**src/rtl/freq_gate_counter.sv**
```systemverilog
// freq_gate_counter: counts rising edges of an asynchronous input over a fixed
// gate window of GATE_CYCLES sys_clk cycles and latches the saturated total.
// Optional feature macro FREQ_BCD_EN: when defined, a serial double-dabble
// engine converts each total into 8 packed BCD digits before data_valid pulses.
// When undefined, freq_bcd and busy are tied to 0 and data_valid pulses in the
// cycle right after the gate window ends.
// data_valid is a one-cycle strobe with no back-pressure: the consumer must take
// freq_bin / freq_bcd / ovf in the cycle it is high (they then hold until the
// next strobe).
module freq_gate_counter #(
  parameter int GATE_CYCLES = 48_000_000,
  parameter int MAX_COUNT   = 99_999_999
) (
  input  logic        sys_clk,
  input  logic        sys_rst_n,
  input  logic        freq_in,
  output logic [26:0] freq_bin,
  output logic [31:0] freq_bcd,
  output logic        ovf,
  output logic        data_valid,
  output logic        busy
);

  localparam int            GW        = $clog2(GATE_CYCLES);
  localparam logic [GW-1:0] GATE_LAST = GW'(GATE_CYCLES - 1);
  localparam logic [26:0]   MAX_C     = 27'(MAX_COUNT);

  // Synchroniser, edge detector and counters
  logic          s1_q, s1_d, s2_q, s2_d, s3_q, s3_d;
  logic [GW-1:0] gate_cnt_q, gate_cnt_d;
  logic [26:0]   edge_cnt_q, edge_cnt_d;
  logic          ovf_flag_q, ovf_flag_d;
  logic [26:0]   freq_bin_q, freq_bin_d;
  logic          ovf_q, ovf_d;
  logic          data_valid_q, data_valid_d;

  logic          edge_det;
  logic          gate_end;
  logic          at_max;
  logic [26:0]   win_total;
  logic          win_ovf;

  // Edge detection, gate timing and the saturating window total
  always_comb begin
    s1_d       = freq_in;
    s2_d       = s1_q;
    s3_d       = s2_q;
    edge_det   = s2_q & ~s3_q;
    gate_end   = (gate_cnt_q == GATE_LAST);
    gate_cnt_d = gate_end ? '0 : gate_cnt_q + GW'(1);
    at_max     = (edge_cnt_q >= MAX_C);
    // An edge in the gate_end cycle is folded into the ending window here.
    win_total  = (edge_det && !at_max) ? edge_cnt_q + 27'd1 : edge_cnt_q;
    win_ovf    = ovf_flag_q | (edge_det & at_max);
    freq_bin_d = freq_bin_q;
    ovf_d      = ovf_q;
    if (gate_end) begin
      edge_cnt_d = '0;
      ovf_flag_d = 1'b0;
      freq_bin_d = win_total;
      ovf_d      = win_ovf;
    end else begin
      edge_cnt_d = win_total;
      ovf_flag_d = win_ovf;
    end
  end

  // Front-end registers
  always_ff @(posedge sys_clk or negedge sys_rst_n) begin
    if (!sys_rst_n) begin
      s1_q       <= 1'b0;
      s2_q       <= 1'b0;
      s3_q       <= 1'b0;
      gate_cnt_q <= '0;
      edge_cnt_q <= '0;
      ovf_flag_q <= 1'b0;
      freq_bin_q <= '0;
      ovf_q      <= 1'b0;
    end else begin
      s1_q       <= s1_d;
      s2_q       <= s2_d;
      s3_q       <= s3_d;
      gate_cnt_q <= gate_cnt_d;
      edge_cnt_q <= edge_cnt_d;
      ovf_flag_q <= ovf_flag_d;
      freq_bin_q <= freq_bin_d;
      ovf_q      <= ovf_d;
    end
  end

  assign freq_bin   = freq_bin_q;
  assign ovf        = ovf_q;
  assign data_valid = data_valid_q;

`ifdef FREQ_BCD_EN

  typedef enum logic [1:0] {
    ST_IDLE  = 2'd0,
    ST_SHIFT = 2'd1,
    ST_DONE  = 2'd2
  } state_t;

  localparam logic [4:0] N_BITS = 5'd27;

  state_t      state_q, state_d;
  logic [26:0] shift_q, shift_d;
  logic [31:0] acc_q, acc_d, acc_adj;
  logic [4:0]  iter_q, iter_d;
  logic [31:0] freq_bcd_q, freq_bcd_d;
  logic        busy_q, busy_d;

  // Double-dabble sequencing; outputs are set one cycle early so they are
  // registered and appear exactly in the DONE cycle.
  always_comb begin
    acc_adj = acc_q;
    for (int i = 0; i < 8; i++) begin
      if (acc_q[4*i +: 4] >= 4'd5) acc_adj[4*i +: 4] = acc_q[4*i +: 4] + 4'd3;
    end
    state_d      = state_q;
    shift_d      = shift_q;
    acc_d        = acc_q;
    iter_d       = iter_q;
    freq_bcd_d   = freq_bcd_q;
    busy_d       = busy_q;
    data_valid_d = 1'b0;
    case (state_q)
      ST_IDLE: begin
        if (gate_end) begin
          state_d = ST_SHIFT;
          shift_d = win_total;
          acc_d   = '0;
          iter_d  = N_BITS;
          busy_d  = 1'b1;
        end
      end
      ST_SHIFT: begin
        acc_d   = {acc_adj[30:0], shift_q[26]};
        shift_d = {shift_q[25:0], 1'b0};
        iter_d  = iter_q - 5'd1;
        if (iter_q == 5'd1) begin
          state_d      = ST_DONE;
          freq_bcd_d   = {acc_adj[30:0], shift_q[26]};
          data_valid_d = 1'b1;
        end
      end
      ST_DONE: begin
        state_d = ST_IDLE;
        busy_d  = 1'b0;
      end
      default: begin
        state_d = ST_IDLE;
        busy_d  = 1'b0;
      end
    endcase
  end

  // BCD FSM state and registered outputs
  always_ff @(posedge sys_clk or negedge sys_rst_n) begin
    if (!sys_rst_n) begin
      state_q      <= ST_IDLE;
      shift_q      <= '0;
      acc_q        <= '0;
      iter_q       <= '0;
      freq_bcd_q   <= '0;
      busy_q       <= 1'b0;
      data_valid_q <= 1'b0;
    end else begin
      state_q      <= state_d;
      shift_q      <= shift_d;
      acc_q        <= acc_d;
      iter_q       <= iter_d;
      freq_bcd_q   <= freq_bcd_d;
      busy_q       <= busy_d;
      data_valid_q <= data_valid_d;
    end
  end

  assign freq_bcd = freq_bcd_q;
  assign busy     = busy_q;

`else

  // Without conversion the strobe follows gate_end by one cycle
  always_comb begin
    data_valid_d = gate_end;
  end

  // Strobe register
  always_ff @(posedge sys_clk or negedge sys_rst_n) begin
    if (!sys_rst_n) data_valid_q <= 1'b0;
    else            data_valid_q <= data_valid_d;
  end

  assign freq_bcd = '0;
  assign busy     = 1'b0;

`endif

endmodule

```
**config.mk**
```make
export PLATFORM = asap7
export DESIGN_NAME = freq_gate_counter
export DESIGN_NICKNAME = d
export VERILOG_FILES = /design/src/rtl/freq_gate_counter.sv
export SDC_FILE = /design/constraint.sdc
export NUM_CORES = 1
export LEC_CHECK = 0
export BUFFER_PORTS_ARGS = -buffer_cell BUFx2_ASAP7_75t_R
export CORE_MARGIN = 1.5
export CORE_UTILIZATION = 45
export CORNER = TC
export CTS_BUF_LIST = BUFx16f_ASAP7_75t_R
export CTS_CLUSTER_SIZE = 20
export DETAILED_ROUTE_END_ITERATION = 8
export HOLD_SLACK_MARGIN = 15.0
export PLACE_DENSITY = 0.66
export SYNTH_ARGS = -nofsm -noshare
export SYNTH_HDL_FRONTEND = slang
export SYNTH_SLANG_ARGS = --single-unit
```
**constraint.sdc**
```tcl
# times in ps, capacitances in fF
create_clock -name sys_clk -period 620 [get_ports sys_clk]
set_input_delay 62 -clock sys_clk [delete_from_list [all_inputs] [get_ports sys_clk]]
set_output_delay 62 -clock sys_clk [all_outputs]
set_load 3 [all_outputs]
```
-- After elaboration in Yosys (flattened, before gate mapping)
Cells that the tools add are included.
- input bits: 3
- bits in registers: 86
- output and inout bits: 62
- reduce and logical (&&, ||, !) cells: 2
- multiplexer cells: 4
- equal/unequal tests: 1
- $lt $le $gt $ge: 1
- bitwise gates (word level): 4
- $add $sub $neg: 2
- operators by type and width (cell ; number):
    27-bit two-way mux ; 2
    27-bit by 1-bit adder with 27-bit output (second input constant) ; 1
    27-bit greater-or-equal comparator (second input constant) ; 1
    26-bit by 1-bit adder with 26-bit output (second input constant) ; 1
    26-bit equality test (second input constant) ; 1
    26-bit two-way mux ; 1
    1-bit AND ; 2
    1-bit logical AND ; 1
    1-bit logical NOT ; 1
    1-bit two-way mux ; 1
    1-bit NOT ; 1
    1-bit OR ; 1

-- Longest topological paths before layout
Gate-level depths: netlist of the first run.
- depth in word-level cells: 5
- gate-level depth with buffers: 8
- mapped depth without buffers: 6

-- Worst setup path before layout of the first run
Ideal clock, no wire load.
- kind: register to register
- from: register gate_cnt_q[0]
- to: register gate_cnt_q[25]
- library setup time: 8.6 ps
- path slack: 236.4 ps
- data arrival time: 374.9 ps
- required time: 611.4 ps
- path buffers: 0
- period minus slack after synthesis: 383.6 ps
- cell stages (with the launch flop): 7
- cell sequence: DFFASRHQNx1 > OR5x1 > OR5x1 > OR5x1 > OR4x1 > OA211x2 > AO21x1
- cells in the longest elaborated chain, start to end: 2
- ends and longest elaborated chain (what ; line ; text):
    start, declared ; 30 ; logic [GW-1:0] gate_cnt_q, gate_cnt_d;
    start signal, assigned ; 83 ; gate_cnt_q <= gate_cnt_d;
    26-bit by 1-bit adder with 26-bit output / 26-bit equality test (equally long branches) ; 50, 49 ;
    26-bit two-way mux (*) ; 50 ; gate_cnt_d = gate_end ? '0 : gate_cnt_q + GW'(1);
    named net gate_cnt_d[25] ; 30 ;
Mark *: on every way through the listed nets, which the timed path passes. The rest lies on a longest branch.
A chain may end at the register's enable or synchronous reset.

-- Worst setup path after layout of the first run
- from: register gate_cnt_q[0]
- to: register freq_bin_q[23], in the netlist freq_bin[23]
- cells in the longest elaborated chain, start to end: 1
- ends and longest elaborated chain (what ; line ; text):
    26-bit equality test ; 49 ; gate_end = (gate_cnt_q == GATE_LAST);
    end signal, assigned ; 86 ; freq_bin_q <= freq_bin_d;
    end, declared ; 33 ; logic [26:0] freq_bin_q, freq_bin_d;
Every way passes these cells.

==> results of run 1 <==
[how the worst min path moves through the flow]
stage                          from    endpoint
after floorplan           sys_rst_n  data_valid
after detailed placement       s1_q        s2_q
final                       freq_in        s1_q
after CTS                   freq_in        s1_q
after global placement         s1_q        s2_q
after global routing        freq_in        s1_q
[state kept, by name, summed over array words and instances, names as in the netlist]
name and count:
s3_q 1, s2_q 1, ovf 1, s1_q 1
data_valid 1, freq_bin 27, ovf_flag_q 1, edge_cnt_q 27
gate_cnt_q 26
[through the flow]
stage	power, uW	cell area [um2]	cells	setup slack (ps)	utilization
4_1_cts	321.3	76.89	669	197.8	0.5327
3_5_place_dp	149.2	73.44	652	202.0	0.5088
3_3_place_gp	148.9	73.44	652	208.4	0.5088
2_1_floorplan	146.8	71.70	576	236.4	-
6_report	319.8	76.89	669	198.8	0.5327
5_1_grt	330.0	76.89	669	186.1	0.5327
[cell families after synthesis]
kind of cell | count (synthesis)
flops | 86
xor+xnor | 32
buf+inv | 106
compound gates | 57
other cells | 2
simple gates | 176
[power by group through the flow]
stage	clock (uW)	sequential, uW	combinational, uW
6_report	172	113	35.5
5_1_grt	179	113	37.7
4_1_cts	174	113	35.1
3_5_place_dp	0	114	34.7
3_3_place_gp	0	114	34.7
2_1_floorplan	0	114	33.3
[cells in the final DEF (no fill, tap or decap), types with 5 or more instances in the layout]
master,count
XOR2x2,12
AO21x1,28
OR5x1,14
NOR2x1,15
OR2x2,10
TIELOx1,33
NAND2x1,16
OA21x2,8
TIEHIx1,86
AND3x1,23
OR4x1,10
AND2x2,50
OAI21x1,5
DFFASRHQNx1,86
INVx1,61
XNOR2x2,20
BUFx16f,9
OR3x1,23
BUFx2,32
AND4x1,8
[layout make-up]
class | count | area (um2)
fill | 794 | 67.45
tie | 119 | 5.205
multi-input combinational | 265 | 27.92
tap | 88 | 2.566
clock inverter | 7 | 0.4957
inverter | 60 | 2.624
sequential | 86 | 32.60
timing repair buffer | 35 | 2.595
clock buffer | 9 | 2.887
[worst max-delay path: stages (launching register included)]
cell and delay, ps:
DFFASRHQNx1 76, OR5x1 68, OR5x1 63, OR2x2 36
OR3x1 70, BUFx3 50, AND2x2 27, AO31x2 19
[layer usage]
layer | track usage | part of all wire | wire [um] | vias to the layer above
M1 | - | - | - | 1597
M2 | 0.1482 | 0.38 | 476 | 2392
M3 | 0.1344 | 0.49 | 605 | 255
M4 | 0.01821 | 0.087 | 108 | 50
M5 | 0.02403 | 0.039 | 48 | 0
M6 | 0 | 0 | 0 | 0
M7 | 0 | 0 | 0 | -
[timing repair]
item                      4_1_cts  5_1_grt
setup buffers                   0        0
resized for setup               0        0
hold endpoints to repair        1        0
hold buffers                    1        0
==> impl_metrics.py, run 1 <==
metrics = {
    "sta": {
        "relSlewSlack": 0.3331,
        "final.setup.tns_ps": 0,
        "period_share": 0.6793,
        "whs_ps": 31.83,
        "period_needed_ps": 421.2,
        "finalSetupViolations": 0,
        "worst_pin_slew_ps": 213.4,
        "finalMaxSlewViolations": 0,
        "final-hold-violation-count": 0,
        "finClkSkew_ps": 5.534,
        "grt_setup_unrepaired": "no",
        "clock.fmax_mhz": 2374,
    },
    "final_layout": {
        "drive_above_1_share": 0.2754,
        "nets": 579,
        "area_growth_syn_to_layout_pct": 15.48,
        "n_antenna_cell": 0,
    },
    "critical_path": {
        "crit_start": "gate_cnt_q[0]",
        "r2r-end": "freq_bin[23]",
        "endpoint_kind": "register",
        "cp-endpoint": "freq_bin[23]",
        "worstReg2RegStart": "gate_cnt_q[0]",
        "cp_max_fo": 15,
        "required_ps": 661,
        "rrSetupSlack_ps": 199,
        "critical_path.startpoint_type": "register",
        "reg2reg_depth": 7,
        "crit_type": "reg -> reg",
        "crit_arrival_ps": 462,
    },
    "die": {
        "die_h_um": 15.16,
        "boundaryPins": 65,
        "initial_core_util": 0.4613,
        "die_area_um2": 229.9,
        "die_w_um": 15.16,
        "row_count": 44,
        "coreArea_um2": 144.3,
    },
    "clock_tree": {
        "clk_latency_ps": 49,
        "cts_max_level": 3,
        "cts_tree": "done",
        "clockRootBuffer": "BUFx16f",
        "cts.sinks": 86,
        "clockBufferDepth": 2,
        "cts_buffers": 9,
        "clk_pin_slew_ps": 12,
    },
    "detailed_routing": {
        "routed_wirelength_um": 1238,
        "vias_per_cell": 6.419,
        "via_count": 4294,
        "drc": 0,
        "drtIter0Drc": 75,
        "wl_per_cell_um": 1.851,
        "detail-route-antenna-nets": 0,
        "drt-pass1-iter-count": 3,
    },
    "power_and_ir_drop": {
        "clockPowerShare": 0.537,
        "vdd_ir_drop_max_uv": 2047,
        "combPwrFrac": 0.111,
        "power_density_nw_per_um2": 4159,
        "netSwitchingPower_uw": 95.95,
        "seqPwrFrac": 0.352,
        "p_int_uw": 223.8,
        "p_leak_uw": 0.05777,
        "p_sw_frac": 0.3001,
    },
    "placed_design": {
        "gp_congestion": 0.5246,
        "dp_hpwl_um": 888.5,
        "port_buffers": 31,
    },
    "min_path": {
        "hold_depth": 2,
        "worst_hold_path_type": "in -> reg",
    },
    "synthesis": {
        "synth.largest_area_cell": "DFFASRHQNx1",
        "yosysWarnings": 1,
        "synth_comb_area_leader": "simple AND/OR/NAND/NOR gates",
        "yosys.area_share.simple": 0.2470,
        "synth_seq_cells": 86,
        "yosys.area.top_type_share": 0.4896,
        "syn_area_per_cell_um2": 0.1451,
        "synth_most_common_cell": "DFFASRHQNx1",
        "synthTopCellsByCount": "DFFASRHQNx1, INVx1, AND2x2",
        "netlist-cell-type-count": 30,
        "synthCells": 459,
        "synthArstFlopShare": 1.000,
        "syn_area_um2": 66.59,
        "synth_area_leaders": "DFFASRHQNx1, AND2x2, BUFx2",
        "synth_compound_area_frac": 0.09525,
        "synth-xor-area-share": 0.07707,
        "synthFlopType": "DFFASRHQNx1",
        "synthAdderAreaFrac": 0,
        "ys_seq_area_frac": 0.4896,
    },
    "grt": {
        "first_global_vias": 4033,
        "grt_pass1_wl_um": 1971,
        "track_usage": 0.06656,
        "grt_start_max_net_pins": 48,
        "grt_overflow": 0,
    },
    "outcome": {
        "outcome": "finished, final reports clean",
    },
    "job": {
        "maxCapViolCount": 0,
    },
}
(Power assumes the default switching activity.)
==> run 2, diff against run 1 <==
==> constraint.sdc (replaced) <==
# times in ps, capacitances in fF
create_clock -name sys_clk -period 405 [get_ports sys_clk]
set_input_delay 40.5 -clock sys_clk [delete_from_list [all_inputs] [get_ports sys_clk]]
set_output_delay 40.5 -clock sys_clk [all_outputs]
set_load 3 [all_outputs]
==> run 2 against run 1 <==
First-iteration DRC count increased by 12%; final cell count is 1.5% higher; sequential cell count unchanged; count of clock-buffer cells in the layout stayed put.
==> impl_metrics.py, run 2 (same netlist as run 1, synthesis figures left out) <==
metrics = {
    "critical_path": {
        "cp-endpoint": "gate_cnt_q[25]",
        "worstReg2RegStart": "gate_cnt_q[2]",
        "crit_start": "gate_cnt_q[2]",
        "crit_path_frequent_cell": "OR5x1",
        "cp_slowest_stage_delay_ps": 69,
        "crit_slowest_cell": "DFFASRHQNx1",
        "worstPathCellList": "OR5x1, OR5x1, OR5x1, OR4x1, OA211x2, AO21x1",
        "cp_max_fo": 6,
        "crit_arrival_ps": 436,
        "crit_family": "simple AND/OR/NAND/NOR gates",
        "crit_type": "reg -> reg",
        "worst-path-buf-inv": 0,
        "reg2reg_depth": 6,
        "rrSetupSlack_ps": 10,
        "critical_path.startpoint_type": "register",
        "cp.depth": 6,
        "endpoint_kind": "register",
        "required_ps": 446,
        "r2r-end": "gate_cnt_q[25]",
    },
    "power_and_ir_drop": {
        "fin_total_pwr_uw": 491.1,
        "power_density_nw_per_um2": 6311,
        "vdd_ir_drop_max_uv": 2423,
        "p_leak_uw": 0.05980,
    },
    "sta": {
        "worst_pin_slew_ps": 182.7,
        "finClkSkew_ps": 5.427,
        "finalSetupViolations": 0,
        "period_needed_ps": 395.2,
        "final-hold-violation-count": 0,
        "clock.fmax_mhz": 2530,
        "grt_setup_unrepaired": "no",
        "final.setup.tns_ps": 0,
        "relSlewSlack": 0.4292,
        "whs_ps": 16.95,
        "finalMaxSlewViolations": 0,
        "period_share": 0.9758,
    },
    "die": {
        "row_count": 44,
        "boundaryPins": 65,
        "die_h_um": 15.16,
        "die_area_um2": 229.9,
        "die_w_um": 15.16,
        "coreArea_um2": 144.3,
        "initial_core_util": 0.4613,
    },
    "final_layout": {
        "fillers": 785,
        "area_growth_syn_to_layout_pct": 16.86,
        "final_util": 0.5391,
        "postLayoutCellArea_um2": 77.81,
        "nets": 589,
        "layout_common_cells": "DFFASRHQNx1, TIEHIx1, INVx1",
        "drive_above_1_share": 0.2893,
        "n_antenna_cell": 0,
    },
    "grt": {
        "track_usage": 0.06565,
        "first_global_vias": 3904,
        "grt_overflow": 0,
        "grt_pass1_wl_um": 1927,
        "grt_start_max_net_pins": 87,
    },
    "detailed_routing": {
        "wl_per_cell_um": 1.781,
        "drt-pass1-iter-count": 4,
        "via_count": 4267,
        "detail-route-antenna-nets": 0,
        "drtIter0Drc": 84,
        "routed_wirelength_um": 1209,
        "vias_per_cell": 6.284,
        "drc": 0,
    },
    "clock_tree": {
        "clockBufferDepth": 2,
        "cts_max_level": 3,
        "cts.sinks": 86,
        "ctsResizeCount": 0,
        "clockRootBuffer": "BUFx16f",
        "cts_buffers": 9,
        "clk_pin_slew_ps": 13,
        "cts_tree": "done",
        "cts_setup_buffers": 0,
        "clk_latency_ps": 50,
    },
    "placed_design": {
        "port_buffers": 31,
        "dp_hpwl_um": 878.6,
        "gp_congestion": 0.5203,
        "placed_area_um2": 74.29,
    },
    "job": {
        "maxCapViolCount": 0,
    },
    "outcome": {
        "outcome": "finished, final reports clean",
    },
    "min_path": {
        "worst_hold_path_type": "in -> async",
    },
}
==> run 2: what timing repair did <==
action                                  CTS  global route
hold buffers                              2             0
endpoints found under the setup margin    0             0
hold endpoints to repair                  1             0
==> run 2: worst min path at each step <==
stage / startpoint / to / slack (ps)
detailed placement: freq_in / s1_q / 46
CTS: freq_in / s1_q / 26
floorplan: sys_rst_n / data_valid / 19
finish: sys_rst_n / freq_bin[18] / 17
global route: sys_rst_n / freq_bin[18] / 24
global placement: freq_in / s1_q / 46
==> run 2: power breakdown <==
part           internal [uW]  switching [uW]  leakage [uW]
sequential               160            12.0        0.0125
combinational           24.2            30.5        0.0421
clock                    158             106       0.00512
total                    343             148        0.0598
==> run 2: layer usage <==
| metal | global-route usage | wire length (um) | up-vias |
|---|---|---|---|
| M6 | 0 | 0 | 0 |
| M5 | 0.02510 | 47 | 0 |
| M2 | 0.1534 | 486 | 2378 |
| M1 | - | - | 1617 |
| M4 | 0.01941 | 94 | 58 |
| M3 | 0.1242 | 579 | 214 |
| M7 | 0 | 0 | - |
==> run 2: cell type report <==
class	instances	area (um2)	share of cell area
timing repair buffer	45	3.514	0.04516
sequential	86	32.60	0.4190
tie	119	5.205	0.06689
clock inverter	7	0.4957	0.006371
tap	88	2.566	0.03298
multi-input combinational	265	27.92	0.3588
inverter	60	2.624	0.03373
clock buffer	9	2.887	0.03710
==> run 2: per-stage QoR <==
stage                     cells  setup WS, ps
final                       679         9.803
after global routing        679         3.625
after CTS                   679         12.36
after global placement      661         21.90
after floorplan             576         21.43
after detailed placement    661         15.01
==> run 3, diff against run 2 <==
--- a/config.mk
+++ b/config.mk
@@ -6,14 +6,13 @@
 export NUM_CORES = 1
 export LEC_CHECK = 0
 export BUFFER_PORTS_ARGS = -buffer_cell BUFx2_ASAP7_75t_R
-export CORE_MARGIN = 1.5
 export CORE_UTILIZATION = 45
 export CORNER = TC
 export CTS_BUF_LIST = BUFx16f_ASAP7_75t_R
-export CTS_CLUSTER_SIZE = 20
 export DETAILED_ROUTE_END_ITERATION = 8
 export HOLD_SLACK_MARGIN = 15.0
 export PLACE_DENSITY = 0.66
+export REMOVE_ABC_BUFFERS = 1
 export SYNTH_ARGS = -nofsm -noshare
 export SYNTH_HDL_FRONTEND = slang
 export SYNTH_SLANG_ARGS = --single-unit
==> run 3 against run 2 <==
Register-to-register slack better by 19 ps; via count is 0.84% higher; first-iteration DRC count down 6.0%; count of clock-buffer cells in the layout unchanged; worst setup slack gained 19 ps; fmax up 5.0%; clock skew shrank 0.48 ps; die area shrank 13%; critical path type unchanged; largest power group unchanged.
==> impl_metrics.py, run 3 (same netlist as run 1, synthesis figures left out) <==
metrics = {
    "outcome": {
        "outcome": "finished, final reports clean",
    },
    "die": {
        "die_h_um": 14.16,
        "coreArea_um2": 143.7,
        "boundaryPins": 65,
        "row_count": 44,
        "die_w_um": 14.16,
        "initial_core_util": 0.4634,
        "die_area_um2": 200.6,
    },
    "critical_path": {
        "cp_slowest_stage_delay_ps": 67,
        "crit_family": "simple AND/OR/NAND/NOR gates",
        "crit_path_frequent_cell": "OR5x1",
        "crit_type": "reg -> reg",
        "endpoint_kind": "register",
        "required_ps": 446,
        "critical_path.startpoint_type": "register",
        "worst-path-buf-inv": 0,
        "worstPathCellList": "OR5x1, OR5x1, OR5x1, OR4x1, OA211x2, AO21x1",
        "crit_slowest_cell": "DFFASRHQNx1",
        "crit_arrival_ps": 418,
        "cp_max_fo": 5,
    },
    "clock_tree": {
        "cts_max_level": 3,
        "clk_latency_ps": 49,
        "cts_setup_buffers": 0,
        "clockRootBuffer": "BUFx16f",
        "clockBufferDepth": 2,
        "cts_tree": "done",
        "cts.sinks": 86,
        "clk_pin_slew_ps": 12,
        "cts_buffers": 9,
    },
    "placed_design": {
        "port_buffers": 31,
        "dp_cells": 662,
        "dp_hpwl_um": 877.6,
        "gp_congestion": 0.5323,
    },
    "sta": {
        "clock.fmax_mhz": 2656,
        "finalSetupViolations": 0,
        "grt_setup_unrepaired": "no",
        "finClkSkew_ps": 4.950,
        "final-hold-violation-count": 0,
        "finalMaxSlewViolations": 0,
        "relSlewSlack": 0.4907,
        "period_needed_ps": 376.5,
        "worst_pin_slew_ps": 163.0,
        "period_share": 0.9296,
    },
    "detailed_routing": {
        "via_count": 4303,
        "vias_per_cell": 6.328,
        "wl_per_cell_um": 1.769,
        "drt-pass1-iter-count": 3,
        "routed_wirelength_um": 1203,
        "drtIter0Drc": 79,
        "drc": 0,
        "detail-route-antenna-nets": 0,
    },
    "final_layout": {
        "n_antenna_cell": 0,
        "layout_common_cells": "DFFASRHQNx1, TIEHIx1, INVx1",
        "multiInputGateArea_um2": 27.92,
        "nets": 590,
        "ff_latch_area_um2": 32.60,
        "fin_cells": 680,
        "area_growth_syn_to_layout_pct": 17.14,
        "fillers": 767,
        "drive_above_1_share": 0.2905,
    },
    "power_and_ir_drop": {
        "p_leak_uw": 0.06020,
        "vdd_ir_drop_max_uv": 2571,
        "power_density_nw_per_um2": 6394,
        "fin_total_pwr_uw": 498.8,
    },
    "grt": {
        "gr-usage-m4": 0.02356,
        "grt_overflow": 0,
        "grt_pass1_wl_um": 1949,
        "m3_usage": 0.1468,
        "first_global_vias": 4092,
        "grt_busiest_layer": "M2",
        "use_m2": 0.1785,
        "grt_start_max_net_pins": 53,
        "track_usage": 0.07678,
    },
    "min_path": {
        "worst_hold_path_type": "in -> async",
    },
    "job": {
        "maxCapViolCount": 0,
    },
}
## run 3: changes by cell type in the layout (fill, tap and decap cells not counted), sizes merged
| cell | before | now |
|---|---|---|
| BUF | 54 | 55 |
## run 3: through the flow
step	area, um2	hold slack (ps)	util	setup slack [ps]	TNS [ps]
after floorplan	68.35	19.34	-	-7.065	-16.69
after global placement	74.37	46.01	0.5176	36.91	0
after detailed placement	74.37	46.06	0.5176	32.48	0
after CTS	78.00	20.59	0.5428	27.57	0
after global routing	78.00	23.03	0.5428	18.35	0
final	78.00	18.73	0.5428	28.51	0
## run 3: path summary, 6_finish.rpt
path | start | end | slack, ps | cells past startpoint
worst max-delay path | gate_cnt_q[2] | gate_cnt_q[25] | 29 | 6
worst min-delay path | sys_rst_n | edge_cnt_q[10] | 19 | 1
worst max register to register | gate_cnt_q[2] | gate_cnt_q[25] | 29 | 6
worst min register to register | s1_q | s2_q | 46 | 1
max in group asynchronous | sys_rst_n | gate_cnt_q[16] | 275 | 2
min in group sys_clk | freq_in | s1_q | 26 | 3
## run 3: metal layers
metal  routed length, um  vias up
M7                     0        -
M2                   473     2406
M6                     0        0
M4                   110       41
M3                   580      237
M5                    39        0
M1                     -     1619
## run 3: final cells by class
type | instances | area share
clock inverter | 7 | 0.007664
multi-input combinational | 265 | 0.3579
clock buffer | 9 | 0.03701
tie | 119 | 0.06673
sequential | 86 | 0.4179
tap | 88 | 0.03290
inverter | 60 | 0.03364
timing repair buffer | 46 | 0.04617
## run 3: what timing repair did
| item | CTS | global route |
|---|---|---|
| gates resized for setup | 0 | 0 |
| hold buffers | 2 | 0 |
| endpoints found under the hold margin | 1 | 0 |
## run 3: power by group
group	switching, uW	total (uW)	internal, uW
clock network	111	272	160
registers	12.5	173	160
logic	29.9	54.1	24.2
total	154	499	345
